Note: the PDK is modified. The flow below ran on IHP SG13G2 with a modified .lib file, in which the cells' delays, pin capacitances and power were randomly rescaled. The results are therefore not those of the original IHP SG13G2. The other PDK files (.lef, .gds, wire RC) are unchanged.

**src/rtl/cpu_defs.sv**
```systemverilog
// Definitions shared by the 16-bit CPU, its issue stage and their benches:
// instruction width, end-of-program marker and sequencer state encoding.
package cpu_defs;

    localparam int DATA_W = 16;
    localparam logic [DATA_W-1:0] HALT_WORD = 16'hFFFF;

    typedef enum logic [2:0] {
        S_IDLE   = 3'd0,
        S_FETCH  = 3'd1,
        S_WAIT   = 3'd2,
        S_ISSUE  = 3'd3,
        S_EXEC   = 3'd4,
        S_HALTED = 3'd5,
        S_ERROR  = 3'd6
    } seq_state_t;

endpackage

```
**src/rtl/exec_watchdog.sv**
```systemverilog
// Counts EXEC cycles spent waiting for the CPU; terminal marks the cycle in
// which the count steps onto TIMEOUT-1.
module exec_watchdog #(
    parameter int TIMEOUT = 64
) (
    input  logic clk,
    input  logic resetn,
    input  logic clear,
    input  logic enable,
    output logic terminal
);

    localparam int CW = $clog2(TIMEOUT);
    localparam logic [CW-1:0] LAST = CW'(TIMEOUT - 1);
    localparam logic [CW-1:0] PRE  = CW'(TIMEOUT - 2);

    logic [CW-1:0] count;

    always_ff @(posedge clk or negedge resetn) begin
        if (!resetn) begin
            count <= '0;
        end else if (clear) begin
            count <= '0;
        end else if (enable && count != LAST) begin
            count <= count + CW'(1);
        end
    end

    assign terminal = enable && (count == PRE);

endmodule

```
**src/rtl/program_sequencer.sv**
```systemverilog
// Instruction-issue stage: fetches words from a synchronous ROM, hands each to
// the CPU with a one-cycle run strobe and waits for Done before the next fetch.
module program_sequencer #(
    parameter int ADDR_W = 8,
    parameter int DATA_W = cpu_defs::DATA_W,
    parameter int TIMEOUT = 64,
    parameter logic [DATA_W-1:0] HALT_WORD = cpu_defs::HALT_WORD
) (
    input  logic              clk,
    input  logic              resetn,
    input  logic              start,
    output logic              mem_en,
    output logic [ADDR_W-1:0] mem_addr,
    input  logic [DATA_W-1:0] mem_rdata,
    output logic [DATA_W-1:0] din,
    output logic              run,
    input  logic              Done,
    output logic [ADDR_W-1:0] pc,
    output logic [15:0]       retired,
    output logic              busy,
    output logic              halted,
    output logic              error,
    output logic [2:0]        state
);

    import cpu_defs::*;

    // CPU handshake: run is a one-cycle strobe with din already stable; din
    // then holds until the edge after Done, and Done only counts in EXEC.

    seq_state_t state_q, state_d;
    logic [ADDR_W-1:0] pc_q;
    logic [DATA_W-1:0] din_q;
    logic [15:0]       retired_q;

    logic restart, pc_inc, din_ld, retire, wd_clear, wd_en, wd_terminal;

    exec_watchdog #(
        .TIMEOUT (TIMEOUT)
    ) u_watchdog (
        .clk      (clk),
        .resetn   (resetn),
        .clear    (wd_clear),
        .enable   (wd_en),
        .terminal (wd_terminal)
    );

    always_ff @(posedge clk or negedge resetn) begin
        if (!resetn) begin
            state_q <= S_IDLE;
        end else begin
            state_q <= state_d;
        end
    end

    always_comb begin
        state_d  = state_q;
        restart  = 1'b0;
        pc_inc   = 1'b0;
        din_ld   = 1'b0;
        retire   = 1'b0;
        wd_clear = 1'b0;
        wd_en    = 1'b0;
        case (state_q)
            S_IDLE, S_HALTED, S_ERROR: begin
                if (start) begin
                    restart = 1'b1;
                    state_d = S_FETCH;
                end
            end
            S_FETCH: state_d = S_WAIT;
            S_WAIT: begin
                if (mem_rdata == HALT_WORD) begin
                    state_d = S_HALTED;
                end else begin
                    din_ld  = 1'b1;
                    state_d = S_ISSUE;
                end
            end
            S_ISSUE: begin
                wd_clear = 1'b1;
                state_d  = S_EXEC;
            end
            S_EXEC: begin
                // Done is checked first so it beats a coincident timeout.
                if (Done) begin
                    retire = 1'b1;
                    if (&pc_q) begin
                        state_d = S_HALTED;
                    end else begin
                        pc_inc  = 1'b1;
                        state_d = S_FETCH;
                    end
                end else begin
                    wd_en = 1'b1;
                    if (wd_terminal) begin
                        state_d = S_ERROR;
                    end
                end
            end
            default: state_d = S_IDLE;
        endcase
    end

    always_ff @(posedge clk or negedge resetn) begin
        if (!resetn) begin
            pc_q      <= '0;
            din_q     <= '0;
            retired_q <= '0;
        end else begin
            if (restart) begin
                pc_q      <= '0;
                retired_q <= '0;
            end else begin
                if (pc_inc) pc_q <= pc_q + ADDR_W'(1);
                if (retire) retired_q <= retired_q + 16'd1;
            end
            if (din_ld) din_q <= mem_rdata;
        end
    end

    assign mem_en   = (state_q == S_FETCH);
    assign run      = (state_q == S_ISSUE);
    assign busy     = (state_q == S_FETCH) || (state_q == S_WAIT) ||
                      (state_q == S_ISSUE) || (state_q == S_EXEC);
    assign halted   = (state_q == S_HALTED);
    assign error    = (state_q == S_ERROR);
    assign pc       = pc_q;
    assign mem_addr = pc_q;
    assign din      = din_q;
    assign retired  = retired_q;
    assign state    = state_q;

endmodule

```
**config.mk**
```make
export PLATFORM = ihp-sg13g2
export DESIGN_NAME = program_sequencer
export DESIGN_NICKNAME = d
export VERILOG_FILES = /design/src/rtl/cpu_defs.sv /design/src/rtl/exec_watchdog.sv /design/src/rtl/program_sequencer.sv
export SDC_FILE = /design/constraint.sdc
export NUM_CORES = 1
export LEC_CHECK = 0
export BUFFER_PORTS_ARGS = -buffer_cell sg13g2_buf_2
export CORE_ASPECT_RATIO = 2
export CORE_MARGIN = 22
export CORE_UTILIZATION = 53
export CTS_CLUSTER_DIAMETER = 60
export DETAILED_ROUTE_END_ITERATION = 12
export LIB_FILES = /design/modified/sg13g2_stdcell_typ_1p20V_25C.lib
export MAX_ROUTING_LAYER = Metal4
export PLACE_DENSITY = 0.84
export REMOVE_ABC_BUFFERS = 1
export SLEW_MARGIN = 25
export SYNTH_ARGS = -nofsm -noshare
export SYNTH_HDL_FRONTEND = slang
export SYNTH_SLANG_ARGS = --single-unit
```
**constraint.sdc**
```tcl
create_clock -name clk -period 0.99 [get_ports clk]
set_input_delay 0.0495 -clock clk [delete_from_list [all_inputs] [get_ports clk]]
set_output_delay 0.0495 -clock clk [all_outputs]
set_load 0.05 [all_outputs]
```
**ihp-sg13g2_excerpts/config.mk**
```make
# Some lines of ihp-sg13g2/config.mk
# The design's config.mk overrides what is set with ?=.
export DONT_USE_CELLS += \
sg13g2_lgcp_1 \
sg13g2_sighold \
sg13g2_slgcp_1 \
sg13g2_dfrbp_2
export MIN_ROUTING_LAYER    ?= Metal2
export MAX_ROUTING_LAYER    ?= Metal5
```
**ihp-sg13g2_excerpts/tech.lef**
```lef
# Some lines of ihp-sg13g2/lef/sg13g2_tech.lef
LAYER Metal1
  TYPE ROUTING ;
  DIRECTION HORIZONTAL ;
  PITCH 0.42 ;
  WIDTH 0.16 ;
END Metal1
LAYER Metal2
  TYPE ROUTING ;
  DIRECTION VERTICAL ;
  PITCH 0.48 ;
  WIDTH 0.20 ;
END Metal2
LAYER Metal3
  TYPE ROUTING ;
  DIRECTION HORIZONTAL ;
  PITCH 0.42 ;
  WIDTH 0.20 ;
END Metal3
LAYER Metal4
  TYPE ROUTING ;
  DIRECTION VERTICAL ;
  PITCH 0.48 ;
  WIDTH 0.20 ;
END Metal4
LAYER Metal5
  TYPE ROUTING ;
  DIRECTION HORIZONTAL ;
  PITCH 0.42 ;
  WIDTH 0.20 ;
END Metal5
# Some lines of ihp-sg13g2/lef/sg13g2_stdcell.lef
SITE CoreSite
  CLASS CORE ;
  SIZE 0.48 BY 3.78 ;
END CoreSite
```
**ihp-sg13g2_excerpts/setRC.tcl**
```tcl
# Some lines of ihp-sg13g2/setRC.tcl
# Resistance in kohm and capacitance in pF, per um of wire. Final timing uses extracted values instead.
set_layer_rc -layer Metal2 -resistance 2.53519E-03 -capacitance 1.69121E-04
set_layer_rc -layer Metal3 -resistance 1.54329E-03 -capacitance 1.82832E-04
set_layer_rc -layer Metal4 -resistance 6.31424E-04 -capacitance 1.66454E-04
set_layer_rc -layer Metal5 -resistance 6.84051E-04 -capacitance 8.57431E-05
set_wire_rc -signal -resistance 2.07259E-03 -capacitance 1.73072E-04
set_wire_rc -clock -resistance 2.48603E-03 -capacitance 1.44812E-04
```
**ihp-sg13g2_excerpts/modified/cells.lib**
```liberty
/* modified .lib (not the original values) */
/* Excerpt of the modified library that the flow read. Cells: for some kinds of gate, the type with
   the most instances after synthesis of run 1. Some cells of the worst setup path after synthesis
   of run 1 are included. Some of that path's arcs have their delay table, with only the index
   points near the path's slews and loads. Where several tables fit an arc's edges, the slowest sets
   its delay; tables that set no delay on this path are left out. The other tables are samples, cut
   to their first index points. Everything else is left out. */
/* /design/modified/sg13g2_stdcell_typ_1p20V_25C.lib (modified) */
library (sg13g2_stdcell_typ_1p20V_25C) {
  delay_model : table_lookup;
  capacitive_load_unit (1,pf);
  leakage_power_unit : "1pW";
  time_unit : "1ns";
  voltage_unit : "1V";
  nom_voltage : 1.2;
  power_lut_template (POWER_7x7ds1) {
    variable_1 : input_transition_time;
    variable_2 : total_output_net_capacitance;
  }
  lu_table_template (TIMING_DELAY_7x7ds1) {
    variable_1 : input_net_transition;
    variable_2 : total_output_net_capacitance;
  }
  power_lut_template (passive_POWER_7x1ds1) {
    variable_1 : input_transition_time;
  }
  cell (sg13g2_a21oi_1) {
    area : 9.072;
    cell_leakage_power : 116.767;
    pin (Y) {
      direction : "output";
      function : "!((A1*A2)+B1)";
      max_capacitance : 0.3;
      timing () {
        related_pin : "A1";
        timing_sense : negative_unate;
        timing_type : combinational;
        cell_rise (TIMING_DELAY_7x7ds1) {
          index_1 ("0.0186, 0.0966");
          index_2 ("0.001, 0.0234");
          values ( \
            "0.0300225, 0.11437", \
            "0.0464946, 0.135144" \
          );
        }
      }
    }
    pin (A1) {
      direction : "input";
      capacitance : 0.00325503;
    }
    pin (A2) {
      direction : "input";
      capacitance : 0.00329345;
    }
    pin (B1) {
      direction : "input";
      capacitance : 0.00310855;
    }
  }
  cell (sg13g2_and2_1) {
    area : 9.072;
    cell_leakage_power : 156.875;
    pin (X) {
      direction : "output";
      function : "(A*B)";
      max_capacitance : 0.3;
      timing () {
        related_pin : "A";
        timing_sense : positive_unate;
        timing_type : combinational;
        cell_rise (TIMING_DELAY_7x7ds1) {
          index_1 ("0.0186, 0.0966, 0.174");
          index_2 ("0.001, 0.0234");
          values ( \
            "0.0377896, 0.0769967", \
            "0.0561377, 0.0958996", \
            "0.0681783, 0.108411" \
          );
        }
      }
    }
    pin (A) {
      direction : "input";
      capacitance : 0.00254256;
    }
    pin (B) {
      direction : "input";
      capacitance : 0.00253612;
    }
  }
  cell (sg13g2_buf_1) {
    area : 7.2576;
    cell_leakage_power : 194.158;
    pin (X) {
      direction : "output";
      function : "A";
      max_capacitance : 0.3;
    }
    pin (A) {
      direction : "input";
      capacitance : 0.00287451;
    }
  }
  cell (sg13g2_buf_2) {
    area : 9.072;
    pin (X) {
      direction : "output";
      function : "A";
      max_capacitance : 0.6;
      timing () {
        related_pin : "A";
        timing_sense : positive_unate;
        timing_type : combinational;
        cell_rise (TIMING_DELAY_7x7ds1) {
          index_1 ("0.0186, 0.0966");
          index_2 ("0.001, 0.0468, 0.078, 0.1296");
          values ( \
            "0.0291555, 0.065625, 0.0883828, 0.125797", \
            "0.0486244, 0.085656, 0.108389, 0.145777" \
          );
        }
      }
    }
    pin (A) {
      direction : "input";
      capacitance : 0.00332646;
    }
  }
  cell (sg13g2_dfrbpq_1) {
    area : 48.9888;
    cell_leakage_power : 408.413;
    pin (Q) {
      direction : "output";
      function : "IQ";
      max_capacitance : 0.3;
      timing () {
        related_pin : "CLK";
        timing_sense : non_unate;
        timing_type : rising_edge;
        cell_rise (TIMING_DELAY_7x7ds1) {
          index_1 ("0.0186, 0.0966");
          index_2 ("0.0648, 0.108");
          values ( \
            "0.279496, 0.378716", \
            "0.310956, 0.410242" \
          );
        }
      }
    }
    pin (CLK) {
      direction : "input";
      capacitance : 0.00276968;
      internal_power () {
        rise_power (passive_POWER_7x1ds1) {
          index_1 ("0.0186, 0.0966");
          values ( \
            "0.0114887, 0.0110869" \
          );
        }
      }
    }
    pin (D) {
      direction : "input";
      capacitance : 0.00141962;
    }
    pin (RESET_B) {
      direction : "input";
      capacitance : 0.00508666;
    }
    ff (IQ,IQN) {
      clear : "RESET_B'";
      clocked_on : "CLK";
      next_state : "D";
    }
  }
  cell (sg13g2_inv_1) {
    area : 5.4432;
    cell_leakage_power : 81.2741;
    pin (Y) {
      direction : "output";
      function : "!(A)";
      max_capacitance : 0.3;
      timing () {
        related_pin : "A";
        timing_sense : negative_unate;
        timing_type : combinational;
        cell_fall (TIMING_DELAY_7x7ds1) {
          index_1 ("0.0966, 0.174, 0.3294, 0.6408");
          index_2 ("0.001, 0.0234, 0.039");
          values ( \
            "0.032541, 0.096637, 0.127495", \
            "0.0413336, 0.124554, 0.160861", \
            "0.0524538, 0.166329, 0.213166", \
            "0.0677044, 0.228035, 0.291497" \
          );
        }
      }
    }
    pin (A) {
      direction : "input";
      capacitance : 0.00375636;
    }
  }
  cell (sg13g2_mux2_1) {
    area : 18.144;
    cell_leakage_power : 374.435;
    pin (X) {
      direction : "output";
      function : "(!S*A0)+(S*A1)";
      max_capacitance : 0.3;
      timing () {
        related_pin : "S";
        timing_sense : negative_unate;
        timing_type : combinational;
        when : "(A0 * !A1)";
        cell_fall (TIMING_DELAY_7x7ds1) {
          index_1 ("0.0186, 0.0966, 0.174");
          index_2 ("0.001, 0.0234, 0.039");
          values ( \
            "0.0776199, 0.114623, 0.134854", \
            "0.0963155, 0.133278, 0.153578", \
            "0.108229, 0.145126, 0.165509" \
          );
        }
      }
      internal_power () {
        related_pin : "S";
        rise_power (POWER_7x7ds1) {
          index_1 ("0.0186, 0.0966");
          index_2 ("0.001, 0.0234, 0.039");
          values ( \
            "0.00980291, 0.010214, 0.0102437", \
            "0.00970426, 0.0100945, 0.0101575" \
          );
        }
      }
    }
    pin (A0) {
      direction : "input";
      capacitance : 0.00305861;
    }
    pin (A1) {
      direction : "input";
      capacitance : 0.00317307;
    }
    pin (S) {
      direction : "input";
      capacitance : 0.00555534;
    }
  }
  cell (sg13g2_nand2_1) {
    area : 7.2576;
    cell_leakage_power : 86.1203;
    pin (Y) {
      direction : "output";
      function : "!(A*B)";
      max_capacitance : 0.3;
      timing () {
        related_pin : "A";
        timing_sense : negative_unate;
        timing_type : combinational;
        cell_rise (TIMING_DELAY_7x7ds1) {
          index_1 ("0.0186, 0.0966, 0.174");
          index_2 ("0.001, 0.0234");
          values ( \
            "0.0156754, 0.0599336", \
            "0.0301569, 0.089364", \
            "0.0373837, 0.112683" \
          );
        }
      }
    }
    pin (A) {
      direction : "input";
      capacitance : 0.0034054;
    }
    pin (B) {
      direction : "input";
      capacitance : 0.00351418;
    }
  }
  cell (sg13g2_nor2_1) {
    area : 7.2576;
    cell_leakage_power : 96.1913;
    pin (Y) {
      direction : "output";
      function : "!(A+B)";
      max_capacitance : 0.3;
      internal_power () {
        related_pin : "B";
        rise_power (POWER_7x7ds1) {
          index_1 ("0.0186, 0.0966");
          index_2 ("0.001, 0.0234");
          values ( \
            "0.00249055, 0.00295639", \
            "0.00239755, 0.00267397" \
          );
        }
      }
    }
    pin (A) {
      direction : "input";
      capacitance : 0.00334475;
    }
    pin (B) {
      direction : "input";
      capacitance : 0.00321097;
    }
  }
  cell (sg13g2_nor2b_1) {
    area : 9.072;
    pin (Y) {
      direction : "output";
      function : "!(A+!B_N)";
      max_capacitance : 0.3;
      timing () {
        related_pin : "B_N";
        timing_sense : positive_unate;
        timing_type : combinational;
        cell_rise (TIMING_DELAY_7x7ds1) {
          index_1 ("0.0186, 0.0966");
          index_2 ("0.001, 0.0234, 0.039");
          values ( \
            "0.0395398, 0.111759, 0.161147", \
            "0.057986, 0.130342, 0.179881" \
          );
        }
      }
    }
    pin (A) {
      direction : "input";
      capacitance : 0.00321583;
    }
    pin (B_N) {
      direction : "input";
      capacitance : 0.00249252;
    }
  }
  cell (sg13g2_nor3_1) {
    area : 9.072;
    pin (Y) {
      direction : "output";
      function : "!(A+B+C)";
      max_capacitance : 0.3;
      timing () {
        related_pin : "C";
        timing_sense : negative_unate;
        timing_type : combinational;
        cell_rise (TIMING_DELAY_7x7ds1) {
          index_1 ("0.0186, 0.0966, 0.174");
          index_2 ("0.001, 0.0234");
          values ( \
            "0.0302335, 0.140747", \
            "0.0439604, 0.156926", \
            "0.0530187, 0.173606" \
          );
        }
      }
    }
    pin (A) {
      direction : "input";
      capacitance : 0.00331208;
    }
    pin (B) {
      direction : "input";
      capacitance : 0.00332449;
    }
    pin (C) {
      direction : "input";
      capacitance : 0.00318864;
    }
  }
  cell (sg13g2_o21ai_1) {
    area : 9.072;
    cell_leakage_power : 217.821;
    pin (Y) {
      direction : "output";
      function : "!((A1+A2)*B1)";
      max_capacitance : 0.3;
      timing () {
        related_pin : "A1";
        timing_sense : negative_unate;
        timing_type : combinational;
        cell_rise (TIMING_DELAY_7x7ds1) {
          index_1 ("0.0186, 0.0966");
          index_2 ("0.001, 0.0234, 0.039");
          values ( \
            "0.0554784, 0.18561, 0.274717", \
            "0.0791391, 0.212507, 0.301848" \
          );
        }
      }
    }
    pin (A1) {
      direction : "input";
      capacitance : 0.003911;
    }
    pin (A2) {
      direction : "input";
      capacitance : 0.0038751;
    }
    pin (B1) {
      direction : "input";
      capacitance : 0.00372317;
    }
  }
  cell (sg13g2_or3_1) {
    area : 12.7008;
    cell_leakage_power : 206.05;
    pin (X) {
      direction : "output";
      function : "(A+B+C)";
      max_capacitance : 0.3;
      timing () {
        related_pin : "A";
        timing_sense : positive_unate;
        timing_type : combinational;
        cell_rise (TIMING_DELAY_7x7ds1) {
          index_1 ("0.0186, 0.0966");
          index_2 ("0.001, 0.0234");
          values ( \
            "0.0509996, 0.104436", \
            "0.0832992, 0.137047" \
          );
        }
      }
    }
    pin (A) {
      direction : "input";
      capacitance : 0.00274988;
    }
    pin (B) {
      direction : "input";
      capacitance : 0.00267929;
    }
    pin (C) {
      direction : "input";
      capacitance : 0.00254726;
    }
  }
  cell (sg13g2_xnor2_1) {
    area : 14.5152;
    cell_leakage_power : 161.657;
    pin (Y) {
      direction : "output";
      function : "!(A^B)";
      max_capacitance : 0.3;
      timing () {
        related_pin : "A";
        timing_sense : non_unate;
        timing_type : combinational;
        cell_rise (TIMING_DELAY_7x7ds1) {
          index_1 ("0.0186, 0.0966");
          index_2 ("0.001, 0.0234");
          values ( \
            "0.0364454, 0.124898", \
            "0.0548983, 0.146451" \
          );
        }
      }
    }
    pin (A) {
      direction : "input";
      capacitance : 0.00798294;
    }
    pin (B) {
      direction : "input";
      capacitance : 0.0072254;
    }
  }
}
```
(results with the modified .lib)
Yosys cells after proc, flatten, opt, wreduce, memory -nomap -nowiden
Cells that the tools add are included.

Register bits: 49. Logic and storage cells: 55.

Add/subtract/negate cells: 3. Equal/unequal tests: 11. Muxes and demuxes: 24. Reductions and logical operators: 12.

Operators by type and width (number): 16-bit 2-to-1 mux (2); 16-bit by 1-bit adder with 16-bit output (second input constant) (1); 16-bit == test (second input constant) (1); 8-bit 2-to-1 mux (2); 3-bit 2-to-1 mux (5); 3-bit case mux with 5 select lines (1); 1-bit 2-to-1 mux (12); 6-bit 2-to-1 mux (2); 3-bit == test (second input constant) (3); 8-bit by 1-bit adder with 8-bit output (second input constant) (1); 8-bit AND reduction (1); 6-bit by 1-bit adder with 6-bit output (second input constant) (1); 3-bit by 2-bit == test with 1-bit output (second input constant) (2); 6-bit == test (second input constant) (1); 6-bit != test (second input constant) (1); 2-bit nonzero test (3); 3-bit by 1-bit == test with 1-bit output (second input constant) (1); 3-bit zero test (1); 1-bit logical OR (3); 3-bit by 2-bit != test with 1-bit output (second input constant) (1); 3-bit OR reduction (1); 1-bit logical AND (2); 2-bit != test (second input constant) (1); 2-bit AND reduction (1).

Longest topological paths before layout
Gate-level depths: netlist of run 1.

Depth in word-level cells: 6. Depth in mapped cells: 7. Depth with buffers taken out: 6.

Hierarchy
A second synthesis of run 1 with hierarchy kept.

Cells, all modules: 263. Area, all modules: 4626.7 sq um.

By module, submodules not included: program_sequencer (instances 1, cells each 230, area an instance 4073.3 sq um, sequential area each 2106.5 sq um); exec_watchdog (instances 1, cells each 33, area an instance 553.4 sq um, sequential area each 293.9 sq um).

Worst setup path before layout of run 1
OpenSTA, ideal clock, no wires.

Path kind: register to register. Start point: register state_q[1] (netlist: state[1]). End point: register din_q[10] (netlist: din[10]). Setup time: 0.097 ns. Data arrival time: 0.763 ns. Required time: 0.893 ns. Slack: 0.130 ns. Stages on the path, launching flop included: 7. Period minus slack after synthesis: 0.860 ns. Path through: dfrbpq_1 > inv_1 > nor3_1 > nor2b_1 > buf_2 > buf_2 > mux2_1.

Longest elaborated chain between the ends: 2.

RTL lines: start: declaration (RTL line program_sequencer.sv:31) `seq_state_t state_q, state_d;`; start signal: assignment (RTL line program_sequencer.sv:52) `state_q <= state_d;`; 3-bit by 2-bit == test with 1-bit output (RTL line program_sequencer.sv:64) `case (state_q)`; 1-bit 2-to-1 mux (RTL line program_sequencer.sv:64); end signal: assignment (RTL line program_sequencer.sv:118) `if (din_ld) din_q <= mem_rdata;`; end: declaration (RTL line program_sequencer.sv:33) `logic [DATA_W-1:0] din_q;`.

Every way passes these cells. A chain may end at the register's enable or synchronous reset.

Worst setup path after layout of run 1
Start point: register state_q[2] (netlist: state[2]). End point: register retired_q[15] (netlist: retired[15]).

Longest elaborated chain between the ends: 4.

RTL lines: 3-bit == test / 3-bit zero test (equally long branches) (RTL line program_sequencer.sv:64); 3-bit OR reduction (RTL line program_sequencer.sv:64); 1-bit 2-to-1 mux (RTL line program_sequencer.sv:64); 16-bit 2-to-1 mux / 2-bit nonzero test (equally long branches); end signal: assignment (RTL line program_sequencer.sv:116) `if (retire) retired_q <= retired_q + 16'd1;`; end: declaration (RTL line program_sequencer.sv:34) `logic [15:0] retired_q;`.

Several ways; a longest one is shown, not always the timed one.

Use of the excerpt's cells after synthesis of run 1
Cells by type: dfrbpq_1 (number 49, area of all instances 2400.5 sq um); nor2_1 (number 28, area of all instances 203.2 sq um); mux2_1 (number 17, area of all instances 308.4 sq um); nand2_1 (number 13, area of all instances 94.3 sq um); nor3_1 (number 12, area of all instances 108.9 sq um); buf_1 (number 12, area of all instances 87.1 sq um); xnor2_1 (number 11, area of all instances 159.7 sq um); inv_1 (number 9, area of all instances 49.0 sq um); nor2b_1 (number 8, area of all instances 72.6 sq um); and2_1 (number 7, area of all instances 63.5 sq um); o21ai_1 (number 6, area of all instances 54.4 sq um); a21oi_1 (number 5, area of all instances 45.4 sq um); buf_2 (number 5, area of all instances 45.4 sq um); or3_1 (number 1, area of all instances 12.7 sq um); types not in the excerpt (19) (number 58, area of all instances 740.2 sq um); total (number 241, area of all instances 4445.2 sq um).

Worst setup path after synthesis of run 1, arc by arc
OpenSTA, ideal clock, no wires.

Path kind: register to register. Clock arrival at the launching flip-flop: 0.0000 ns.

Arc by arc: dfrbpq_1 (timing arc CLK to Q, edges rise to rise, slew at the input 0.0000 ns, fanout 4, load 0.0660 pF, cell delay 0.2747 ns); inv_1 (timing arc A to Y, edges rise to fall, slew at the input 0.2272 ns, fanout 7, load 0.0216 pF, cell delay 0.1312 ns); nor3_1 (timing arc C to Y, edges fall to rise, slew at the input 0.0941 ns, fanout 2, load 0.0057 pF, cell delay 0.0671 ns); nor2b_1 (timing arc B_N to Y, edges rise to rise, slew at the input 0.0657 ns, fanout 1, load 0.0034 pF, cell delay 0.0584 ns); buf_2 (timing arc A to X, edges rise to rise, slew at the input 0.0261 ns, fanout 8, load 0.0403 pF, cell delay 0.0624 ns); buf_2 (timing arc A to X, edges rise to rise, slew at the input 0.0476 ns, fanout 10, load 0.0561 pF, cell delay 0.0798 ns); mux2_1 (timing arc S to X, edges rise to fall, slew at the input 0.0639 ns, fanout 1, load 0.0014 pF, cell delay 0.0892 ns).

Data arrival time: 0.7628 ns. Required time: 0.8925 ns. Slack: 0.1297 ns.

(results with the modified .lib)
==> results of run 1 <==
==> sequential cells by signal (all words and copies together), names as in the netlist <==
register	cells
u_watchdog.count	6
state	3
retired	16
mem_addr	8
din	16
==> stage by stage <==
stage	setup slack [ps]	instance area, um^2	instances	hold WS (ps)
2_1_floorplan	-157	4260	221	130
3_3_place_gp	206	5120	320	166
3_5_place_dp	170	5120	320	167
4_1_cts	166	5300	336	41.2
5_1_grt	119	5300	336	35.7
6_report	176	5300	336	50.0
==> per-layer routing <==
layer   GRT usage [%]  vias to the layer above  share of wire, %
Metal4          0.102                        0               2.9
Metal5              -                        -                 0
Metal1              -                     1048                 -
Metal2           19.8                      864                60
Metal3           8.72                       46                37
==> cell type report <==
| cell class | count | area [um^2] | area share, % |
|---|---|---|---|
| Sequential cell | 49 | 2400 | 45.3 |
| Inverter | 9 | 49.0 | 0.924 |
| Multi-Input combinational cell | 163 | 1810 | 34.2 |
| Timing Repair Buffer | 99 | 858 | 16.2 |
| Clock buffer | 16 | 181 | 3.42 |
==> cell families after synthesis <==
kind of cell,synth area share [%]
AOI/OAI and AO/OA,4.00
xor gates and xnor gates,7.18
buffers and inverters,5.27
DFF,54.0
muxes,7.39
and+or+nand+nor,22.2
==> path summary, 6_finish.rpt <==
kind                               from     endpoint  cells after the start
setup / recovery               state[2]  retired[15]                      6
hold / removal             mem_rdata[5]       din[5]                      2
setup reg to reg               state[2]  retired[15]                      6
hold reg to reg                 din[10]      din[10]                      1
max in group asynchronous        resetn   retired[0]                      3
min in group asynchronous        resetn      din[10]                      1
==> critical path, delay by kind of cell, from the launching register on <==
kind	cells	cell delay (ps)
AND/OR/NAND/NOR	4	330
buffers and inverters	1	90
XOR/XNOR	1	80
flip-flops	1	230
==> cell usage after synthesis (all sizes together) <==
cell type / instances
dfrbpq: 49
xnor2: 11
a21oi: 5
and2: 7
a22oi: 2
buf: 20
nor2b: 8
nor4: 4
nand3: 11
o21ai: 6
or2: 1
and4: 5
nand2: 13
a221oi: 3
nor2: 29
inv: 9
nand2b: 2
nand4: 8
mux2: 18
xor2: 11
and3: 3
a21o: 1
or3: 1
nor3: 14
==> where the power goes <==
| group | switching [uW] | internal (uW) |
|---|---|---|
| registers | 213 | 3460 |
| logic | 1650 | 952 |
| clock network | 428 | 409 |
==> flow_summary.yaml, run 1 <==
critical_path:
  path_class: "reg -> reg"
  crit_fanout: 7
  startpoint_type: "register"
  arrival_ps: 830
  critPathCaptureType: "register"
  cp_data_required_time_ps: 1010
  path_cells: "nand2b_2, nor4_2, buf_1, nand3_1, xor2_1, nor2_1"
  reg2reg_slack_ps: 180
  crit_path_top_delay_cell: "dfrbpq_1"
  max_stage_delay_ps: 230
floorplan:
  pin_count: 76
  rows: 34
  n_tap_cell: 0
  coreArea_mm2: 0.00827
  fp.dieW_um: 109
  start_util_pct: 53.8
  die_h_um: 174
  die_area_mm2: 0.0189
layout:
  nets: 351
  area_growth_pct: 19.2
  layout_common_cells: "buf_2, dfrbpq_1, buf_1, nor2_1, mux2_1"
  num-fill-cells: 436
  drive_gt1_share_pct: 27.7
  antenna_cells: 0
  final_common_cell: "buf_2"
  final_util_pct: 64.1
power:
  power_uw: 7110
  ir_worst_vdd_v: 0.0223
  power_leakage_uw: 0.261
  p_per_area_mw_per_mm2: 1340
route:
  dr_wl_metal4_um: 252
  via_count: 1958
  wl_metal3_um: 3260
  drt-total-wl_um: 8780
  metal2Wirelength_um: 5270
  route.detailed.drc: 0
  drtAntennaViolNets: 0
  vias_per_cell: 5.83
  drtPass1Iterations: 4
  first_iter_violations: 113
  wl_per_cell_um: 26.1
clocking:
  cts_tree: "built"
  cts_max_level: 3
  cts.path.max_buffers: 2
  cts_resized: 0
  cts_hold_buffers: 0
  clk_pin_slew_worst_paths_ps: 20
  cts.sink_count: 49
  root_buffer: "buf_4"
  clk_latency_ps: 110
  postCtsSetupBuffers: 0
  cts_buffers: 9
timing:
  fmax_ghz: 1.23
  final_hold_viol_count: 0
  fin_tns_setup_ps: 0
  finalMaxSlewViolations: 0
  drv_fanout: 0
  setup_violations: 0
  rsz0062_at_grt: "no"
  min_period_ps: 814
  tightest_slew_ps: 174
  relSlewSlack_pct: 93.1
  finClkSkew_ps: 2.54
  finalCritPeriodShare_pct: 82.2
global_route:
  grt_overflow: 0
  grt_first_pass_wirelength_um: 13900
  antenna_found_initial: 0
  grt_pass1_vias: 1951
  groute.usage.overall_pct: 9.46
  grt_start_max_net_pins: 9
yosys:
  synth_area_mm2: 0.00445
  ys_types: 33
  ys_seq_area_share_pct: 54.0
  netlist_top_cells_area: "dfrbpq_1, mux2_1, nor2_1, xnor2_1, xor2_1"
  yosys_warnings: 1
  yosys_register_bits: 49
  synth_top_area_share_pct: 54.0
  yosys.area.top_type: "dfrbpq_1"
  synthCells: 241
  syn_area_per_cell_um2: 18.4
placed_design:
  hpwlAfterDp_um: 7300
  place_congestion: 0.693
  io_buffers: 75
hold_path:
  hp-class: "in -> reg"
run_status:
  status: "complete, no violations"
run:
  drv_cap: 0
Note: power is estimated with default switching activity, not from simulation.
==> run 2: changes to the inputs <==
--- a/config.mk
+++ b/config.mk
@@ -5,15 +5,16 @@
 export SDC_FILE = /design/constraint.sdc
 export NUM_CORES = 1
 export LEC_CHECK = 0
+export ABC_AREA = 1
 export BUFFER_PORTS_ARGS = -buffer_cell sg13g2_buf_2
 export CORE_ASPECT_RATIO = 2
 export CORE_MARGIN = 22
-export CORE_UTILIZATION = 53
+export CORE_UTILIZATION = 52
 export CTS_CLUSTER_DIAMETER = 60
 export DETAILED_ROUTE_END_ITERATION = 12
 export LIB_FILES = /design/modified/sg13g2_stdcell_typ_1p20V_25C.lib
 export MAX_ROUTING_LAYER = Metal4
-export PLACE_DENSITY = 0.84
+export PLACE_DENSITY = 0.83
 export REMOVE_ABC_BUFFERS = 1
 export SLEW_MARGIN = 25
 export SYNTH_ARGS = -nofsm -noshare
==> constraint.sdc (replaced) <==
create_clock -name clk -period 0.81 [get_ports clk]
set_input_delay 0.0405 -clock clk [delete_from_list [all_inputs] [get_ports clk]]
set_output_delay 0.0405 -clock clk [all_outputs]
set_load 0.05 [all_outputs]
(results with the modified .lib)
==> run 2 against run 1 <==
Effect of this change: combinational power rose by 23%; sequential share of layout area fell by 1.3 points; register-to-register slack got worse by 120 ps; clock-buffer cell count did not move; total power rose by 23%; utilization rose by 4.0 points; worst setup slack got worse by 120 ps; die area fell by 0.56%; clock power rose by 24%; first-iteration DRC count fell by 29%; sequential cell count did not move; worst hold slack got worse by 8.4 ps.
==> flow_summary.yaml, run 2 <==
run_status:
  status: "complete, no violations"
yosys:
  ys_types: 22
  synth_commonest_cells: "nor2_1, dfrbpq_1, inv_1"
  yosys_warnings: 1
  yosys_register_bits: 49
  yosys.area.top_type: "dfrbpq_1"
  ys_seq_area_share_pct: 55.5
  netlist_top_cells_area: "dfrbpq_1, nor2_1, nor3_1, inv_1, a21oi_1"
  syn_area_per_cell_um2: 14.9
  synth_area_mm2: 0.00433
  synthCells: 290
  synth_ff_type: "dfrbpq_1"
  synth_top_area_share_pct: 55.5
  yosysMostFrequentCell: "nor2_1"
layout:
  area_growth_pct: 26.3
  nets: 427
  antenna_cells: 0
  multi_input_area_mm2: 0.00160
  drive_gt1_share_pct: 25.7
  instances_no_fill: 412
  final_common_cell: "buf_2"
  num-fill-cells: 420
  layout_common_cells: "buf_2, nor2_1, dfrbpq_1, buf_1, inv_1"
  seqCellArea_mm2: 0.00240
route:
  route.detailed.drc: 0
  vias_per_cell: 5.40
  drtAntennaViolNets: 0
  drtPass1Iterations: 5
  drt-total-wl_um: 9020
  wl_per_cell_um: 21.9
  first_iter_violations: 80
  via_count: 2225
clocking:
  clk_pin_slew_worst_paths_ps: 20
  cts_buffers: 9
  cts.path.max_buffers: 2
  root_buffer: "buf_4"
  cts_tree: "built"
  cts_max_level: 3
  cts.sink_count: 49
  clk_latency_ps: 120
timing:
  relSlewSlack_pct: 94.8
  min_period_ps: 751
  drv_fanout: 0
  finClkSkew_ps: 2.60
  fmax_ghz: 1.33
  setup_violations: 0
  finalMaxSlewViolations: 0
  timing.final.ws_setup_ps: 58.6
  fin_tns_setup_ps: 0
  tightest_slew_ps: 130
  finalCritPeriodShare_pct: 92.8
  rsz0062_at_grt: "no"
  final_hold_viol_count: 0
placed_design:
  dp_slack_ps: 16.5
  io_buffers: 75
  dp.cells: 393
  hpwlAfterDp_um: 7560
  place_congestion: 0.669
floorplan:
  die_area_mm2: 0.0188
  fp.dieW_um: 108
  die_h_um: 173
  start_util_pct: 53.9
  rows: 33
  n_tap_cell: 0
  pin_count: 76
  coreArea_mm2: 0.00802
power:
  p_int_uw: 5780
  ir_worst_vdd_v: 0.0124
  power_leakage_uw: 0.231
  comb_power_share_pct: 36.6
  p_sw_share_pct: 34.1
  seq_power_share_pct: 51.5
  p_clk_share_pct: 11.9
  p_per_area_mw_per_mm2: 1600
  switching_power_uw: 2990
critical_path:
  max_stage_delay_ps: 170
  worstRegToRegCells: 8
  critPathCaptureType: "register"
  cpMostUsedCell: "nand3_1"
  startpoint_type: "register"
  arrival_ps: 770
  reg2reg_to: "retired[14]"
  cp_data_required_time_ps: 830
  reg2reg_slack_ps: 60
  crit_path_top_delay_cell: "dfrbpq_2"
  path_cells: "nor2_2, nand3_1, nor3_2, nand3_1, buf_2, nor4_1, nor2b_1, nor3_1"
  path_class: "reg -> reg"
  crit_fanout: 5
  r2r-start: "state[1]"
hold_path:
  min_from: "mem_rdata[5]"
  hp-class: "in -> reg"
  min_to: "din[5]"
  worstHoldPathCells: 3
global_route:
  grt_pass1_vias: 2252
  grt_first_pass_wirelength_um: 14200
  grt_overflow: 0
  antenna_found_initial: 0
  grt_start_max_net_pins: 9
  groute.usage.overall_pct: 9.60
run:
  drv_cap: 0
[run 2: changes by cell type in the layout (fill, tap and decap cells not counted), sizes merged, moves of 5 or more]
cell,previous run,this run
nor3,14,36
mux2,18,0
buf,115,136
nor2,29,65
xor2,11,0
nand4,8,2
a21oi,5,24
nor2b,8,13
inv,9,44
and4,5,0
xnor2,11,1
[run 2: worst max-delay path by stage]
| stage | slack, ps | startpoint | end |
|---|---|---|---|
| 3_5_place_dp | 20 | retired[0] | retired[14] |
| 2_1_floorplan | -310 | state[1] | mem_addr[0] |
| 3_3_place_gp | 60 | retired[0] | retired[14] |
| 4_1_cts | 1 | retired[0] | retired[14] |
| 6_report | 60 | state[1] | retired[14] |
| 5_1_grt | 0.4 | state[1] | retired[9] |
[run 2: through the flow]
stage | cell area [um^2] | power (uW) | util (%) | hold slack (ps)
after detailed placement | 5220 | 7720 | 65.1 | 161
after floorplan | 4220 | 6570 | - | 121
final | 5460 | 8770 | 68.1 | 41.6
after CTS | 5410 | 8780 | 67.4 | 30.7
after global placement | 5220 | 7650 | 65.1 | 159
after global routing | 5460 | 9170 | 68.1 | 33.1
[run 2: cell families after synthesis]
family | count (synthesis) | share of synthesized area [%]
AND/OR/NAND/NOR | 154 | 30.1
buffers and inverters | 58 | 8.18
flip-flops | 49 | 55.5
AO/OA/AOI/OAI | 28 | 5.87
XOR/XNOR | 1 | 0.336
[run 2: metal layers]
layer   up-vias  wire (um)  part of all wire, %  global-route usage [%]
Metal1     1208          -                    -                       -
Metal2      992       5390                   60                    19.5
Metal3       25       3550                   39                    9.41
Metal4        0         88                 0.98                       0
Metal5        -          0                    0                       -
[run 2: critical path, delay by kind of cell, from the launching register on]
kind / cells / cell delay (ps)
buf+inv: 1 / 50
flops: 1 / 170
simple gates: 7 / 430
[run 2: final cells by class]
type / instances / area share [%]
flip-flops and latches: 49 / 44.0
repair buffers: 120 / 18.9
inverters: 44 / 4.52
clock buffers: 16 / 3.32
multi-input cells: 183 / 29.3
[run 2: power groups by stage]
stage	Sequential [uW]	Combinational, uW	Clock, uW
floorplan	5400	1170	0
global placement	4510	3150	0
detailed placement	4520	3190	0
CTS	4510	3200	1070
global route	4550	3470	1150
finish	4520	3210	1040
[run 2: what timing repair did]
item	CTS	global route
gates resized for setup	0	9
setup endpoints to repair	0	32
hold buffers	0	0
setup buffers	0	3
==> run 3: changes to the inputs <==
--- a/config.mk
+++ b/config.mk
@@ -9,14 +9,15 @@
 export BUFFER_PORTS_ARGS = -buffer_cell sg13g2_buf_2
 export CORE_ASPECT_RATIO = 2
 export CORE_MARGIN = 22
-export CORE_UTILIZATION = 52
+export CORE_UTILIZATION = 53
 export CTS_CLUSTER_DIAMETER = 60
 export DETAILED_ROUTE_END_ITERATION = 12
 export LIB_FILES = /design/modified/sg13g2_stdcell_typ_1p20V_25C.lib
 export MAX_ROUTING_LAYER = Metal4
-export PLACE_DENSITY = 0.83
+export PLACE_DENSITY = 0.84
 export REMOVE_ABC_BUFFERS = 1
 export SLEW_MARGIN = 25
 export SYNTH_ARGS = -nofsm -noshare
 export SYNTH_HDL_FRONTEND = slang
+export SYNTH_HIERARCHICAL = 1
 export SYNTH_SLANG_ARGS = --single-unit
(results with the modified .lib)
==> run 3 against run 2 <==
Effect of this change: sequential share of layout area is 1.7 points lower; largest power group unchanged; routed wire length is 9.0% higher; largest cell class unchanged; design area is 4.3% higher; first-iteration DRC count is 49% higher; clock skew is 0.79 ps lower; highest routed layer unchanged; area after synthesis is 3.1% higher; sequential cell count stayed put.
==> flow_summary.yaml, run 3 <==
run_status:
  status: "complete, no violations"
timing:
  finClkSkew_ps: 1.81
  rsz0062_at_grt: "yes"
  fin_tns_setup_ps: 0
  setup_violations: 0
  fmax_ghz: 1.29
  finalCritPeriodShare_pct: 95.6
  relSlewSlack_pct: 93.0
  final_hold_viol_count: 0
  tightest_slew_ps: 174
  finalMaxSlewViolations: 0
  drv_fanout: 0
  min_period_ps: 774
power:
  p_clk_share_pct: 11.9
  p_per_area_mw_per_mm2: 1560
  p_int_uw: 5850
  seq_power_share_pct: 50.8
  p_sw_share_pct: 34.3
  ir_worst_vdd_v: 0.0125
  power_leakage_uw: 0.232
  switching_power_uw: 3060
  comb_power_share_pct: 37.3
route:
  first_iter_violations: 119
  drt-total-wl_um: 9830
  wl_per_cell_um: 22.2
  route.detailed.drc: 0
  via_count: 2425
  vias_per_cell: 5.47
  drtPass1Iterations: 6
  drtAntennaViolNets: 0
clocking:
  cts_max_level: 3
  cts_hold_buffers: 0
  cts_buffers: 9
  root_buffer: "buf_4"
  clk_latency_ps: 110
  cts.sink_count: 49
  cts.path.max_buffers: 2
  clk_pin_slew_worst_paths_ps: 30
  cts_tree: "built"
floorplan:
  rows: 34
  coreArea_mm2: 0.00827
  die_h_um: 174
  pin_count: 76
  die_area_mm2: 0.0189
  n_tap_cell: 0
  start_util_pct: 54.0
  fp.dieW_um: 109
layout:
  antenna_cells: 0
  layout_common_cells: "buf_2, nor2_1, buf_1, inv_1, dfrbpq_1"
  design_area_mm2: 0.00570
  nets: 458
  drive_gt1_share_pct: 27.5
  final_common_cell: "buf_2"
  area_growth_pct: 27.8
yosys:
  synth_top_area_share_pct: 53.8
  netlist_top_cells_area: "dfrbpq_1, nor2_1, a21oi_1, inv_1, nor3_1"
  synthCells: 308
  yosys.area.top_type: "dfrbpq_1"
  synth_area_mm2: 0.00446
  yosysMostFrequentCell: "nor2_1"
  synth_commonest_cells: "nor2_1, inv_1, dfrbpq_1"
  yosys_register_bits: 49
  yosys_warnings: 4
  ys_types: 21
  syn_area_per_cell_um2: 14.5
  ys_seq_area_share_pct: 53.8
  synth_ff_type: "dfrbpq_1"
critical_path:
  arrival_ps: 790
  reg2reg_to: "retired[12]"
  startpoint_type: "register"
  cp_data_required_time_ps: 820
  reg2reg_slack_ps: 40
  critPathCaptureType: "register"
  path_class: "reg -> reg"
  worstRegToRegCells: 9
  worstSetupStartpoint: "state[0]"
  r2r-start: "state[0]"
  crit_fanout: 4
hold_path:
  hp-class: "in -> reg"
  min_from: "mem_rdata[14]"
  worstHoldPathCells: 3
  min_to: "din[14]"
global_route:
  grt_pass1_vias: 2309
  grt_first_pass_wirelength_um: 15200
  grt_start_max_net_pins: 9
  groute.usage.overall_pct: 10.3
  grt_overflow: 0
  antenna_found_initial: 0
placed_design:
  place_congestion: 0.680
  postPlaceCellArea_mm2: 0.00537
  io_buffers: 75
  hpwlAfterDp_um: 8140
run:
  drv_cap: 0
run 3: cell types whose count changed after synthesis, sizes merged, moves of 3 or more:
cell    previous run  this run
a21oi             24        31
inv               44        52
nand2             14        29
nand2b             2         5
nand3              8         5
nor2b             13        10
o21ai              4         0
run 3: power by group through the flow:
stage | Sequential (uW) | Clock (uW) | Combinational, uW
after floorplan | 5370 | 0 | 1270
after detailed placement | 4530 | 0 | 3250
final | 4530 | 1060 | 3330
after global placement | 4520 | 0 | 3180
after global routing | 4580 | 1160 | 3580
after CTS | 4510 | 1080 | 3270
run 3: cell type report:
type | count | area, um^2
Sequential cell | 49 | 2410
Fill cell | 427 | 2560
Clock buffer | 16 | 181
Inverter | 52 | 294
Timing Repair Buffer | 132 | 1100
Multi-Input combinational cell | 194 | 1710
run 3: logic make-up after synthesis:
family | after synthesis | synth area share [%]
compound gates | 32 | 6.55
buf+inv | 65 | 8.74
flops | 49 | 53.8
simple gates | 162 | 30.9
run 3: metrics by stage:
step	cells	hold WS, ps	power, uW	setup slack, ps	utilization [%]
2_1_floorplan	295	121	6630	-471	-
3_3_place_gp	413	160	7700	21.8	64.8
3_5_place_dp	414	164	7780	-20.3	64.9
4_1_cts	433	38.6	8870	1.83	67.5
5_1_grt	443	35.2	9310	-40.6	69.0
6_report	443	45.3	8920	35.6	69.0
run 3: how the worst max path moves through the flow:
| stage | to | slack [ps] | cells past startpoint |
|---|---|---|---|
| floorplan | retired[15] | -470 | 11 |
| global placement | retired[13] | 20 | 9 |
| CTS | retired[6] | 2 | 8 |
| finish | retired[12] | 40 | 9 |
| detailed placement | din[0] | -20 | 10 |
| global route | retired[12] | -40 | 9 |
run 3: worst max-delay path: stages, from the launching register on:
cell      delay (ps)
dfrbpq_2         160
nor2_2            50
nand3_1           50
buf_2             50
nor3_2            80
nand3_1           60
buf_2             50
nor4_2           100
nor2b_1           30
nor3_1            40
run 3: what timing repair did:
item | 4_1_cts | 5_1_grt
pin swaps | 2 | 6
setup buffers | 3 | 10
resized for setup | 2 | 19
endpoints found under the setup margin | 6 | 29
run 3: per-layer routing:
layer	GRT usage, %	wire length [um]
Metal2	22.2	5940
Metal3	9.07	3420
Metal4	0	471
Metal5	-	0
